$ cat src/rtl/fetch_unit_redirect_pkg.sv
// Shared types and defaults for the redirecting fetch unit.
// Buffer entries carry the instruction word with its PC.
package fetch_unit_redirect_pkg;

  localparam int unsigned SEQ_NUM_BITS  = 5;
  localparam int unsigned MAX_IN_FLIGHT = 4;
  localparam logic [31:0] RST_ADDR      = 32'h0000_0200;

  typedef struct packed {
    logic [31:0] inst;
    logic [31:0] pc;
  } fetch_entry_t;

  function automatic logic [31:0] next_pc(
    input logic [31:0] pc
  );
    return pc + 32'd4;
  endfunction

endpackage

$ cat src/rtl/fetch_unit_redirect_if.sv
// Memory, decode and squash signals of the fetch unit.
// master = fetch side, slave = memory/decode side.
interface fetch_unit_redirect_if #(
  parameter int unsigned SEQ_BITS =
    fetch_unit_redirect_pkg::SEQ_NUM_BITS
);

  logic                mem_req_val;
  logic                mem_req_rdy;
  logic [31:0]         mem_req_addr;
  logic                mem_resp_val;
  logic                mem_resp_rdy;
  logic [31:0]         mem_resp_data;
  logic                d_val;
  logic                d_rdy;
  logic [31:0]         d_inst;
  logic [31:0]         d_pc;
  logic [SEQ_BITS-1:0] d_seq_num;
  logic                squash_val;
  logic [31:0]         squash_target;
  logic [SEQ_BITS-1:0] squash_seq_num;

  modport master (
    output mem_req_val,
    output mem_req_addr,
    output mem_resp_rdy,
    output d_val,
    output d_inst,
    output d_pc,
    output d_seq_num,
    input  mem_req_rdy,
    input  mem_resp_val,
    input  mem_resp_data,
    input  d_rdy,
    input  squash_val,
    input  squash_target,
    input  squash_seq_num
  );

  modport slave (
    input  mem_req_val,
    input  mem_req_addr,
    input  mem_resp_rdy,
    input  d_val,
    input  d_inst,
    input  d_pc,
    input  d_seq_num,
    output mem_req_rdy,
    output mem_resp_val,
    output mem_resp_data,
    output d_rdy,
    output squash_val,
    output squash_target,
    output squash_seq_num
  );

endinterface

$ cat src/rtl/fetch_unit_redirect_inst_buffer.sv
// Synchronous FIFO with push/pop/flush and occupancy count.
// Flush dominates; push while full is accepted only with a pop.
module fetch_inst_buffer #(
  parameter int unsigned DEPTH = 4,
  parameter int unsigned WIDTH = 64,
  localparam int unsigned AW = $clog2(DEPTH),
  localparam int unsigned CW = $clog2(DEPTH) + 1
) (
  input  logic             clk,
  input  logic             rst,
  input  logic             push_i,
  input  logic             pop_i,
  input  logic             flush_i,
  input  logic [WIDTH-1:0] data_i,
  output logic [WIDTH-1:0] data_o,
  output logic             full_o,
  output logic             empty_o,
  output logic [CW-1:0]    count_o
);

  logic [WIDTH-1:0] mem_q [DEPTH];
  logic [AW-1:0]    wr_q, wr_d;
  logic [AW-1:0]    rd_q, rd_d;
  logic [CW-1:0]    cnt_q, cnt_d;
  logic             do_push;
  logic             do_pop;

  assign full_o  = (cnt_q == CW'(DEPTH));
  assign empty_o = (cnt_q == '0);
  assign count_o = cnt_q;
  assign data_o  = mem_q[rd_q];

  assign do_pop  = pop_i & ~empty_o & ~flush_i;
  assign do_push = push_i & ~flush_i &
                   (~full_o | do_pop);

  always_comb begin
    wr_d  = wr_q;
    rd_d  = rd_q;
    cnt_d = cnt_q;
    if (flush_i) begin
      wr_d  = '0;
      rd_d  = '0;
      cnt_d = '0;
    end else begin
      if (do_push) wr_d = wr_q + 1'b1;
      if (do_pop)  rd_d = rd_q + 1'b1;
      unique case ({do_push, do_pop})
        2'b10:   cnt_d = cnt_q + 1'b1;
        2'b01:   cnt_d = cnt_q - 1'b1;
        default: cnt_d = cnt_q;
      endcase
    end
  end

  always_ff @(posedge clk) begin
    if (!rst) begin
      wr_q  <= '0;
      rd_q  <= '0;
      cnt_q <= '0;
    end else begin
      wr_q  <= wr_d;
      rd_q  <= rd_d;
      cnt_q <= cnt_d;
    end
  end

  always_ff @(posedge clk) begin
    if (do_push) mem_q[wr_q] <= data_i;
  end

endmodule

$ cat src/rtl/fetch_unit_redirect.sv
// In-order fetch stage: credit-limited requests, response buffer,
// squash redirect with discard of stale in-flight responses.
module fetch_unit_redirect
  import fetch_unit_redirect_pkg::*;
#(
  parameter logic [31:0] p_rst_addr      = RST_ADDR,
  parameter int unsigned p_seq_num_bits  = SEQ_NUM_BITS,
  parameter int unsigned p_max_in_flight = MAX_IN_FLIGHT
) (
  input  logic                  clk,
  input  logic                  rst,
  fetch_unit_redirect_if.master io
);

  localparam int unsigned CW = $clog2(p_max_in_flight) + 1;

  logic [31:0]               pc_q, pc_d;
  logic [CW-1:0]             drop_q, drop_d;
  logic [p_seq_num_bits-1:0] seq_q, seq_d;

  logic [31:0]   tag_pc;
  logic          tag_full;
  logic          tag_empty_unused;
  logic [CW-1:0] tag_cnt;

  fetch_entry_t  buf_in;
  fetch_entry_t  buf_head;
  logic          buf_full_unused;
  logic          buf_empty;
  logic [CW-1:0] buf_cnt;

  logic [CW:0] occ;
  logic        req_ok;
  logic        req_fire;
  logic        resp_fire;
  logic        resp_keep;
  logic        d_ok;
  logic        d_fire;

  // Credit covers both in-flight requests and buffered entries.
  assign occ = {1'b0, tag_cnt} + {1'b0, buf_cnt};

  assign req_ok = rst & ~io.squash_val & ~tag_full &
                  (occ < (CW+1)'(p_max_in_flight));
  assign req_fire  = req_ok & io.mem_req_rdy;
  assign resp_fire = rst & io.mem_resp_val;
  assign resp_keep = resp_fire & ~io.squash_val &
                     (drop_q == '0);
  assign d_ok   = rst & ~buf_empty & ~io.squash_val;
  assign d_fire = d_ok & io.d_rdy;

  assign io.mem_req_val  = req_ok;
  assign io.mem_req_addr = pc_q;
  assign io.mem_resp_rdy = 1'b1;
  assign io.d_val        = d_ok;
  assign io.d_inst       = buf_head.inst;
  assign io.d_pc         = buf_head.pc;
  assign io.d_seq_num    = seq_q;

  assign buf_in = '{inst: io.mem_resp_data, pc: tag_pc};

  fetch_inst_buffer #(
    .DEPTH (p_max_in_flight),
    .WIDTH (32)
  ) u_tag_fifo (
    .clk     (clk),
    .rst     (rst),
    .push_i  (req_fire),
    .pop_i   (resp_fire),
    .flush_i (1'b0),
    .data_i  (pc_q),
    .data_o  (tag_pc),
    .full_o  (tag_full),
    .empty_o (tag_empty_unused),
    .count_o (tag_cnt)
  );

  fetch_inst_buffer #(
    .DEPTH (p_max_in_flight),
    .WIDTH ($bits(fetch_entry_t))
  ) u_inst_buf (
    .clk     (clk),
    .rst     (rst),
    .push_i  (resp_keep),
    .pop_i   (d_fire),
    .flush_i (io.squash_val),
    .data_i  (buf_in),
    .data_o  (buf_head),
    .full_o  (buf_full_unused),
    .empty_o (buf_empty),
    .count_o (buf_cnt)
  );

  always_comb begin
    pc_d   = pc_q;
    drop_d = drop_q;
    seq_d  = seq_q;
    if (io.squash_val) begin
      // Everything still in flight after this edge is stale.
      pc_d   = io.squash_target;
      drop_d = tag_cnt - CW'(resp_fire);
      seq_d  = io.squash_seq_num + 1'b1;
    end else begin
      if (req_fire) pc_d = next_pc(pc_q);
      if (resp_fire && drop_q != '0)
        drop_d = drop_q - 1'b1;
      if (d_fire) seq_d = seq_q + 1'b1;
    end
  end

  always_ff @(posedge clk) begin
    if (!rst) begin
      pc_q   <= p_rst_addr;
      drop_q <= '0;
      seq_q  <= '0;
    end else begin
      pc_q   <= pc_d;
      drop_q <= drop_d;
      seq_q  <= seq_d;
    end
  end

endmodule
$ cat src/flat_wrapper.sv
// flat-port wrapper written by rule: the top's interface ports become plain ports
module fetch_unit_redirect_flat import fetch_unit_redirect_pkg::*;
#(
  parameter logic [31:0] p_rst_addr      = RST_ADDR,
  parameter int unsigned p_seq_num_bits  = SEQ_NUM_BITS,
  parameter int unsigned p_max_in_flight = MAX_IN_FLIGHT
)
  (clk, rst, io_mem_req_val, io_mem_req_addr, io_mem_resp_rdy, io_d_val, io_d_inst, io_d_pc, io_d_seq_num, io_mem_req_rdy, io_mem_resp_val, io_mem_resp_data, io_d_rdy, io_squash_val, io_squash_target, io_squash_seq_num);
  fetch_unit_redirect_if io_i ();
  input  logic clk;
  input  logic rst;
  output wire logic [$bits(io_i.mem_req_val)-1:0] io_mem_req_val;
  output wire logic [$bits(io_i.mem_req_addr)-1:0] io_mem_req_addr;
  output wire logic [$bits(io_i.mem_resp_rdy)-1:0] io_mem_resp_rdy;
  output wire logic [$bits(io_i.d_val)-1:0] io_d_val;
  output wire logic [$bits(io_i.d_inst)-1:0] io_d_inst;
  output wire logic [$bits(io_i.d_pc)-1:0] io_d_pc;
  output wire logic [$bits(io_i.d_seq_num)-1:0] io_d_seq_num;
  input wire logic [$bits(io_i.mem_req_rdy)-1:0] io_mem_req_rdy;
  input wire logic [$bits(io_i.mem_resp_val)-1:0] io_mem_resp_val;
  input wire logic [$bits(io_i.mem_resp_data)-1:0] io_mem_resp_data;
  input wire logic [$bits(io_i.d_rdy)-1:0] io_d_rdy;
  input wire logic [$bits(io_i.squash_val)-1:0] io_squash_val;
  input wire logic [$bits(io_i.squash_target)-1:0] io_squash_target;
  input wire logic [$bits(io_i.squash_seq_num)-1:0] io_squash_seq_num;
  assign io_mem_req_val = io_i.mem_req_val;
  assign io_mem_req_addr = io_i.mem_req_addr;
  assign io_mem_resp_rdy = io_i.mem_resp_rdy;
  assign io_d_val = io_i.d_val;
  assign io_d_inst = io_i.d_inst;
  assign io_d_pc = io_i.d_pc;
  assign io_d_seq_num = io_i.d_seq_num;
  assign io_i.mem_req_rdy = io_mem_req_rdy;
  assign io_i.mem_resp_val = io_mem_resp_val;
  assign io_i.mem_resp_data = io_mem_resp_data;
  assign io_i.d_rdy = io_d_rdy;
  assign io_i.squash_val = io_squash_val;
  assign io_i.squash_target = io_squash_target;
  assign io_i.squash_seq_num = io_squash_seq_num;
  fetch_unit_redirect #(.p_rst_addr(p_rst_addr), .p_seq_num_bits(p_seq_num_bits), .p_max_in_flight(p_max_in_flight)) u_core (.clk(clk), .rst(rst), .io(io_i));
endmodule
$ cat config.mk
export PLATFORM = asap7
export DESIGN_NAME = fetch_unit_redirect_flat
export DESIGN_NICKNAME = d
export VERILOG_FILES = /design/src/rtl/fetch_unit_redirect_pkg.sv /design/src/rtl/fetch_unit_redirect_if.sv /design/src/rtl/fetch_unit_redirect_inst_buffer.sv /design/src/rtl/fetch_unit_redirect.sv /design/src/flat_wrapper.sv
export SDC_FILE = /design/constraint.sdc
export NUM_CORES = 1
export LEC_CHECK = 0
export ABC_CLOCK_PERIOD_IN_PS = 587
export BUFFER_PORTS_ARGS = -buffer_cell BUFx2_ASAP7_75t_R
export CORE_MARGIN = 1
export CORE_UTILIZATION = 35
export CORNER = TC
export CTS_CLUSTER_DIAMETER = 8
export CTS_CLUSTER_SIZE = 30
export DETAILED_ROUTE_END_ITERATION = 12
export GPL_TIMING_DRIVEN = 0
export HOLD_SLACK_MARGIN = 5.0
export PLACE_DENSITY = 0.58
export SKIP_CTS_REPAIR_TIMING = 1
export SLEW_MARGIN = 20
export SYNTH_ARGS = -nofsm -noshare
export SYNTH_HDL_FRONTEND = slang
export SYNTH_HIERARCHICAL = 1
export SYNTH_MINIMUM_KEEP_SIZE = 0
export SYNTH_SLANG_ARGS = --single-unit
$ cat constraint.sdc
# times in ps, capacitances in fF
create_clock -name clk -period 587 [get_ports clk]
set_input_delay 29.35 -clock clk [delete_from_list [all_inputs] [get_ports clk]]
set_output_delay 29.35 -clock clk [all_outputs]
set_load 2 [all_outputs]
==> flow_summary.ini, run 1 <==
[floorplanning]
dieWidth_um = 32.0
die_h_um = 32.0
initial_core_util_pct = 35.4
row_count = 110
die_area_um2 = 1020
coreArea_um2 = 889
ioPinCount = 179

[cells_and_area]
final_layout_size_suffix_gt1_share_pct = 36.5
nets = 3116
diodes = 0
syn_to_final_growth_pct = 18.2
finalInstanceArea_um2 = 371

[setup_path]
path_cells = INVx1 > NOR3x1 > AND4x1 > NAND2x1 > INVx1 > BUFx2 > OA211x2 > BUFx6f > NAND2x1 > BUFx2 > AO21x2
cp_top_family = buffers and inverters
max_stage_delay_ps = 71
critPathSlowestCell = DFFHQNx1
startpoint_type = flop
regToRegSetupSlack_ps = 144
cp_max_fo = 13
critPathRequiredTime_ps = 674
critPathKind = flop to flop
r2r_end = u_core/u_tag_fifo/mem_q[1][19]$_DFFE_PP_
cp.arrival_ps = 531
cp-end-kind = flop
r2r-start = u_core/u_tag_fifo/count_o[2]$_SDFFE_PP0P_
path_buf_inv = 5
reg2regPathDepth = 11

[routing]
routed_wl_um = 8220
drc_errors = 0
viasPerCell = 7.28
vias = 24300
drt_iter0_markers = 599
wl_per_cell_um = 2.46
dr.pass1.iters = 4
m3_length_um = 4110
ant_nets = 0
wl_m4_um = 719
m2_length_um = 3250

[clock_tree]
cts.root.buffer_cell = BUFx8
clock_sinks = 442
cts_htree_levels = 1
clkTransAtPathRegs_ps = 18
cts_inserted_buffers = 31
cts_tree = done
clock_latency_ps = 106
clockBufferDepth = 3

[synth]
postSynthAreaPerCell_um2 = 0.123
yosysWarnings = 35
synth_cells = 2548
synth_area_um2 = 314

[min_path]
hp-start = io_squash_seq_num[1]
min_to = u_core/io.d_seq_num[1]$_SDFFE_PN0P_
hold_class = input port to flop
hold_depth = 5

[placement]
portBuffers = 177
hpwl_um = 5970
placed_cell_area_um2 = 335
gp_congestion = 0.574

[sta]
min_period_ps = 443
setup_viol = 0
tightest_slew_ps = 114
whs_ps = 11.5
fin_skew_ps = 11.8
relSlewSlack_pct = 64.3
fin_tns_setup_ps = 0
rsz0062_at_grt = false
slew_violations = 0
finalCritPeriodShare_pct = 75.5
hold_viol_final = 0
fmaxAchievable_ghz = 2.26

[power]
peakVddDrop_v = 0.00309
power_density_nw_per_um2 = 5840
finalPower_mw = 2.17
leakage_nw = 386

[global_route]
grt_pass1_vias = 21000
grt_pass1_wl_um = 11900
grt_overflow_total = 0
grt_use_total_pct = 9.07
grt_max_degree = 23

[status]
status = completed

[flow_run]
drv_cap = 0
-- where the power goes --
part | switching [mW] | leakage (nW) | total [mW] | internal, mW
clock | 0.381 | 21.4 | 0.829 | 0.449
sequential | 0.0232 | 96.8 | 1.00 | 0.979
combinational | 0.164 | 267 | 0.338 | 0.174
-- worst reg2reg max path: stages (launching register included) --
cell and delay (ps):
DFFHQNx1 71, INVx1 37, NOR3x1 24, AND4x1 27, NAND2x1 15, INVx1 26, BUFx2 45, OA211x2 50
BUFx6f 24, NAND2x1 32, BUFx2 42, AO21x2 32
-- per-stage QoR --
stage | setup slack, ps | utilization (%) | cells
global route | 139 | 41.8 | 3342
CTS | 148 | 39.5 | 3061
global placement | 155 | 37.7 | 3003
detailed placement | 152 | 37.7 | 3003
floorplan | 207 | - | 2550
finish | 144 | 41.8 | 3342
-- cell usage in the layout, fill, tap and decap left out, types with 38 or more instances in the layout --
cell type and instances:
BUFx2 604, DFFHQNx1 442, AO21x1 409, INVx1 331, AND3x1 276, AO21x2 185
AOI21x1 131, NOR2x1 130, NAND2x1 120, OA211x2 106, OA21x2 38
-- area by class of cell --
type / instances / area, µm²
well taps: 276 / 8.05
plain buffers: 212 / 19.8
tie cells: 4 / 0.175
clock inverters: 19 / 4.11
fillers: 4318 / 517
repair buffers: 458 / 33.4
inverters: 331 / 14.5
clock buffers: 39 / 11.7
flip-flops and latches: 442 / 129
multi-input cells: 1561 / 151
-- registers in the layout (all words and copies together), names as in the netlist, named ones only --
name,count
u_core/u_inst_buf/rd_q,2
u_core/u_inst_buf/mem_q,256
u_core/u_tag_fifo/mem_q,128
u_core/u_tag_fifo/count_o,3
u_core/u_inst_buf/count_o,3
u_core/io.d_seq_num,5
u_core/u_tag_fifo/wr_q,2
u_core/drop_q,3
u_core/u_inst_buf/wr_q,2
u_core/io.mem_req_addr,32
u_core/u_tag_fifo/rd_q,2
-- per-layer routing --
layer	up-vias	track usage (%)	share of wire, %
M7	-	0	0
M2	13200	21.6	40
M1	9547	-	-
M5	0	1.28	1.7
M3	1448	19.0	50
M4	131	1.99	8.7
M6	0	0	0
-- how the worst max path moves through the flow --
stage | slack, ps | start | depth (start not counted) | to
5_1_grt | 139 | u_core/u_inst_buf/count_o[0]$_SDFFE_PP0P_ | 11 | u_core/u_inst_buf/mem_q[1][33]$_DFFE_PP_
4_1_cts | 148 | u_core/u_tag_fifo/count_o[2]$_SDFFE_PP0P_ | 11 | u_core/u_tag_fifo/mem_q[1][19]$_DFFE_PP_
2_1_floorplan | 207 | u_core/u_tag_fifo/count_o[1]$_SDFFE_PP0P_ | 14 | u_core/u_tag_fifo/mem_q[2][0]$_DFFE_PP_
6_report | 144 | u_core/u_tag_fifo/count_o[2]$_SDFFE_PP0P_ | 11 | u_core/u_tag_fifo/mem_q[1][19]$_DFFE_PP_
3_5_place_dp | 152 | u_core/u_tag_fifo/count_o[2]$_SDFFE_PP0P_ | 11 | u_core/u_tag_fifo/mem_q[1][8]$_DFFE_PP_
3_3_place_gp | 155 | u_core/u_tag_fifo/count_o[2]$_SDFFE_PP0P_ | 11 | u_core/u_tag_fifo/mem_q[1][7]$_DFFE_PP_
Note: power is estimated with default switching activity, not from simulation.
==> inputs of run 2 (changes only) <==
ABC_CLOCK_PERIOD_IN_PS = 360   (was 587)
PLACE_DENSITY = 0.6   (was 0.58)
clock period = 360 ps   (was 587 ps; I/O delays follow)
==> flow_summary.ini, run 2 (same netlist as run 1, synthesis figures left out) <==
[clock_tree]
cts_htree_levels = 2
clkTransAtPathRegs_ps = 15
cts.root.buffer_cell = BUFx8
clock_sinks = 442
clock_latency_ps = 93
clockBufferDepth = 3
cts_inserted_buffers = 34
cts_tree = done

[routing]
drc_errors = 0
vias = 24400
top_layer = M6
m3_length_um = 4140
dr.pass1.iters = 4
m2_length_um = 3350
drt_iter0_markers = 469
routed_wl_um = 8290
wl_m4_um = 678
ant_nets = 0
wl_per_cell_um = 2.50
viasPerCell = 7.35

[cells_and_area]
mostFrequentLayoutCell = BUFx2
diodes = 0
finalInstanceArea_um2 = 374
largest_reg_flops = 256
utilization_pct = 42.1
stdcell_count = 3316
syn_to_final_growth_pct = 19.0
most-common-layout-cells = BUFx2 (507), DFFHQNx1 (442), AO21x1 (409)
final_layout_size_suffix_gt1_share_pct = 36.2
nets = 3093
regMostFlops = u_core/u_inst_buf/mem_q

[sta]
relSlewSlack_pct = 77.6
whs_ps = 8.21
hold_viol_final = 0
setup_viol = 412
tightest_slew_ps = 71.6
finalCritPeriodShare_pct = 107
worst_slack_ps = -26.0
fin_skew_ps = 8.79
rsz0062_at_grt = true
fmaxAchievable_ghz = 2.59
min_period_ps = 386
fin_tns_setup_ps = -5608
slew_violations = 0

[global_route]
grt_pass1_wl_um = 11900
grt_max_degree = 22
grt_overflow_total = 0
grt_use_total_pct = 9.14
grt_pass1_vias = 21100

[status]
status = finished with violations
violations = setup timing

[floorplanning]
dieWidth_um = 32.0
row_count = 110
ioPinCount = 179
initial_core_util_pct = 35.4
coreArea_um2 = 889
die_h_um = 32.0
die_area_um2 = 1020

[placement]
portBuffers = 177
placed_cell_area_um2 = 335
place_ws_ps = -56.8
hpwl_um = 5950
placedCellCount = 3003
gp_congestion = 0.568

[power]
leakage_nw = 401
finalPower_mw = 3.55
peakVddDrop_v = 0.00374
power_density_nw_per_um2 = 9490

[flow_run]
drv_cap = 0

[setup_path]
critPathRequiredTime_ps = 434
cp_max_fo = 10
cp-end-kind = flop
cp.arrival_ps = 460
startpoint_type = flop
critPathKind = flop to flop

[min_path]
hold_class = input port to flop
==> run 2: critical path, cell delays in order, from the launching register on <==
cell	delay, ps
DFFHQNx1	52
BUFx6f	25
NAND2x2	13
NOR2x1	14
NOR3x1	22
AND4x1	39
NAND2x1	15
INVx2	16
BUFx6f	20
OA211x2	28
BUFx6f	25
BUFx12f	25
BUFx6f	23
AND3x1	26
AO21x2	16
==> run 2: final cells by class <==
| cell class | count | area (µm²) |
|---|---|---|
| Sequential cell | 442 | 129 |
| Timing Repair Buffer | 432 | 32.5 |
| Buffer | 212 | 23.7 |
| Clock inverter | 12 | 2.11 |
| Multi-Input combinational cell | 1561 | 151 |
| Tie cell | 4 | 0.175 |
| Tap cell | 276 | 8.05 |
| Inverter | 331 | 14.5 |
| Fill cell | 4252 | 515 |
| Clock buffer | 46 | 12.8 |
==> run 2: per-layer routing <==
layer  track usage, %  vias up
M6                  0        0
M2               21.9    13200
M1                  -     9499
M3               19.0     1508
M4               2.05      123
M5               1.24        4
M7                  0        -
==> run 2: worst paths after layout <==
path	depth (start not counted)	endpoint	slack [ps]	start
worst max register to register	14	u_core/u_tag_fifo/mem_q[3][25]$_DFFE_PP_	-26	u_core/u_tag_fifo/count_o[0]$_SDFFE_PP0P_
worst min register to register	2	u_core/u_inst_buf/mem_q[0][55]$_DFFE_PP_	65	u_core/u_inst_buf/mem_q[0][55]$_DFFE_PP_
worst max-delay path	14	u_core/u_tag_fifo/mem_q[3][25]$_DFFE_PP_	-26	u_core/u_tag_fifo/count_o[0]$_SDFFE_PP0P_
worst min-delay path	5	u_core/u_inst_buf/mem_q[1][57]$_DFFE_PP_	8	io_mem_resp_data[25]
==> run 2: report_power, final <==
part / internal (mW) / total (mW) / switching, mW
clock: 0.770 / 1.35 / 0.584
sequential: 1.60 / 1.64 / 0.0377
combinational: 0.282 / 0.553 / 0.270
total: 2.65 / 3.55 / 0.893
==> inputs of run 3 (changes only) <==
PLACE_DENSITY = 0.51   (was 0.6)
==> flow_summary.ini, run 3 (same netlist as run 1, synthesis figures left out) <==
[global_route]
grt_use_total_pct = 9.54
grt_overflow_total = 0
grt_pass1_wl_um = 12300
grt_pass1_vias = 21100
grt_max_degree = 22

[clock_tree]
cts_inserted_buffers = 40
cts.root.buffer_cell = BUFx8
cts_tree = done
clock_latency_ps = 96
clkTransAtPathRegs_ps = 15
clockBufferDepth = 3
clock_sinks = 442
cts_htree_levels = 2

[sta]
slew_violations = 0
setup_viol = 397
hold_viol_final = 0
fin_skew_ps = 9.93
tightest_slew_ps = 73.6
worst_slack_ps = -22.2
fmaxAchievable_ghz = 2.62
relSlewSlack_pct = 77.0
rsz0062_at_grt = true
min_period_ps = 382
fin_tns_setup_ps = -4842
finalCritPeriodShare_pct = 106

[floorplanning]
dieWidth_um = 32.0
row_count = 110
coreArea_um2 = 889
ioPinCount = 179
initial_core_util_pct = 35.4
die_area_um2 = 1020
die_h_um = 32.0

[status]
status = finished with violations
violations = setup timing

[setup_path]
critPathRequiredTime_ps = 446
cp.arrival_ps = 468
cp-end-kind = flop
critPathKind = flop to flop
cp_max_fo = 9
startpoint_type = flop
regToRegSetupSlack_ps = -22

[power]
leakage_nw = 419
power_density_nw_per_um2 = 9950
finalPower_mw = 3.82
peakVddDrop_v = 0.00405

[placement]
portBuffers = 177
hpwl_um = 6110
gp_congestion = 0.562

[min_path]
hold_class = input port to flop

[routing]
ant_nets = 0
routed_wl_um = 8730
vias = 24500
dr.pass1.iters = 5
drc_errors = 0
drt_iter0_markers = 446
wl_per_cell_um = 2.59
viasPerCell = 7.24

[cells_and_area]
most-common-layout-cells = BUFx2 (523), DFFHQNx1 (441), AO21x1 (408)
syn_to_final_growth_pct = 22.2
largest_reg_flops = 256
mostFrequentLayoutCell = BUFx2
final_layout_size_suffix_gt1_share_pct = 37.6
regMostFlops = u_core/u_inst_buf/mem_q
fillers = 4488
nets = 3144
diodes = 0

[flow_run]
drv_cap = 0
## run 3: final cells by class
cell class	instances	area [µm²]	area share (%)
Clock buffer	53	15.0	3.91
Sequential cell	442	129	33.6
Multi-Input combinational cell	1564	152	39.5
Clock inverter	21	4.48	1.17
Timing Repair Buffer	474	37.5	9.76
Tap cell	276	8.05	2.10
Buffer	212	23.8	6.19
Tie cell	4	0.175	0.0456
Inverter	331	14.6	3.79
## run 3: per-layer routing
metal / routed length [µm] / global-route usage (%)
M6: 0 / 0
M5: 140 / 1.39
M3: 4430 / 20.2
M2: 3580 / 22.3
M7: 0 / 0
M4: 587 / 2.18
## run 3: path summary, 6_finish.rpt
path / from / endpoint / depth (start not counted)
setup / recovery: u_core/u_inst_buf/count_o[0]$_SDFFE_PP0P_ / u_core/u_inst_buf/mem_q[1][30]$_DFFE_PP_ / 11
hold reg to reg: u_core/u_inst_buf/mem_q[3][27]$_DFFE_PP_ / u_core/u_inst_buf/mem_q[3][27]$_DFFE_PP_ / 2
setup reg to reg: u_core/u_inst_buf/count_o[0]$_SDFFE_PP0P_ / u_core/u_inst_buf/mem_q[1][30]$_DFFE_PP_ / 11
hold / removal: io_squash_target[16] / u_core/io.mem_req_addr[16]$_SDFFE_PN0P_ / 7
## run 3: metrics by stage
step	instances	hold WS (ps)	worst slack [ps]	utilization, %	instance area [µm²]
floorplan	2550	26.2	0.774	-	314
global placement	3003	48.2	-59.1	37.7	335
detailed placement	3003	48.9	-61.4	37.7	335
CTS	3077	-58.1	-55.4	39.9	355
global route	3377	5.99	-31.3	43.2	384
finish	3377	8.94	-22.2	43.2	384
## run 3: where the power goes
group | internal [mW] | switching, mW | leakage [nW]
clock network | 0.929 | 0.695 | 27.3
registers | 1.60 | 0.0377 | 96.9
logic | 0.288 | 0.269 | 295
total | 2.82 | 1.00 | 419
## run 3: worst max-delay path, cell delays in order (launching register included)
cell	delay [ps]
DFFHQNx1	52
BUFx6f	23
AND3x2	23
OR4x1	51
INVx2	22
OR2x2	24
OA211x2	41
BUFx6f	30
BUFx12f	25
BUFx12f	25
AOI21x1	11
AO21x2	26
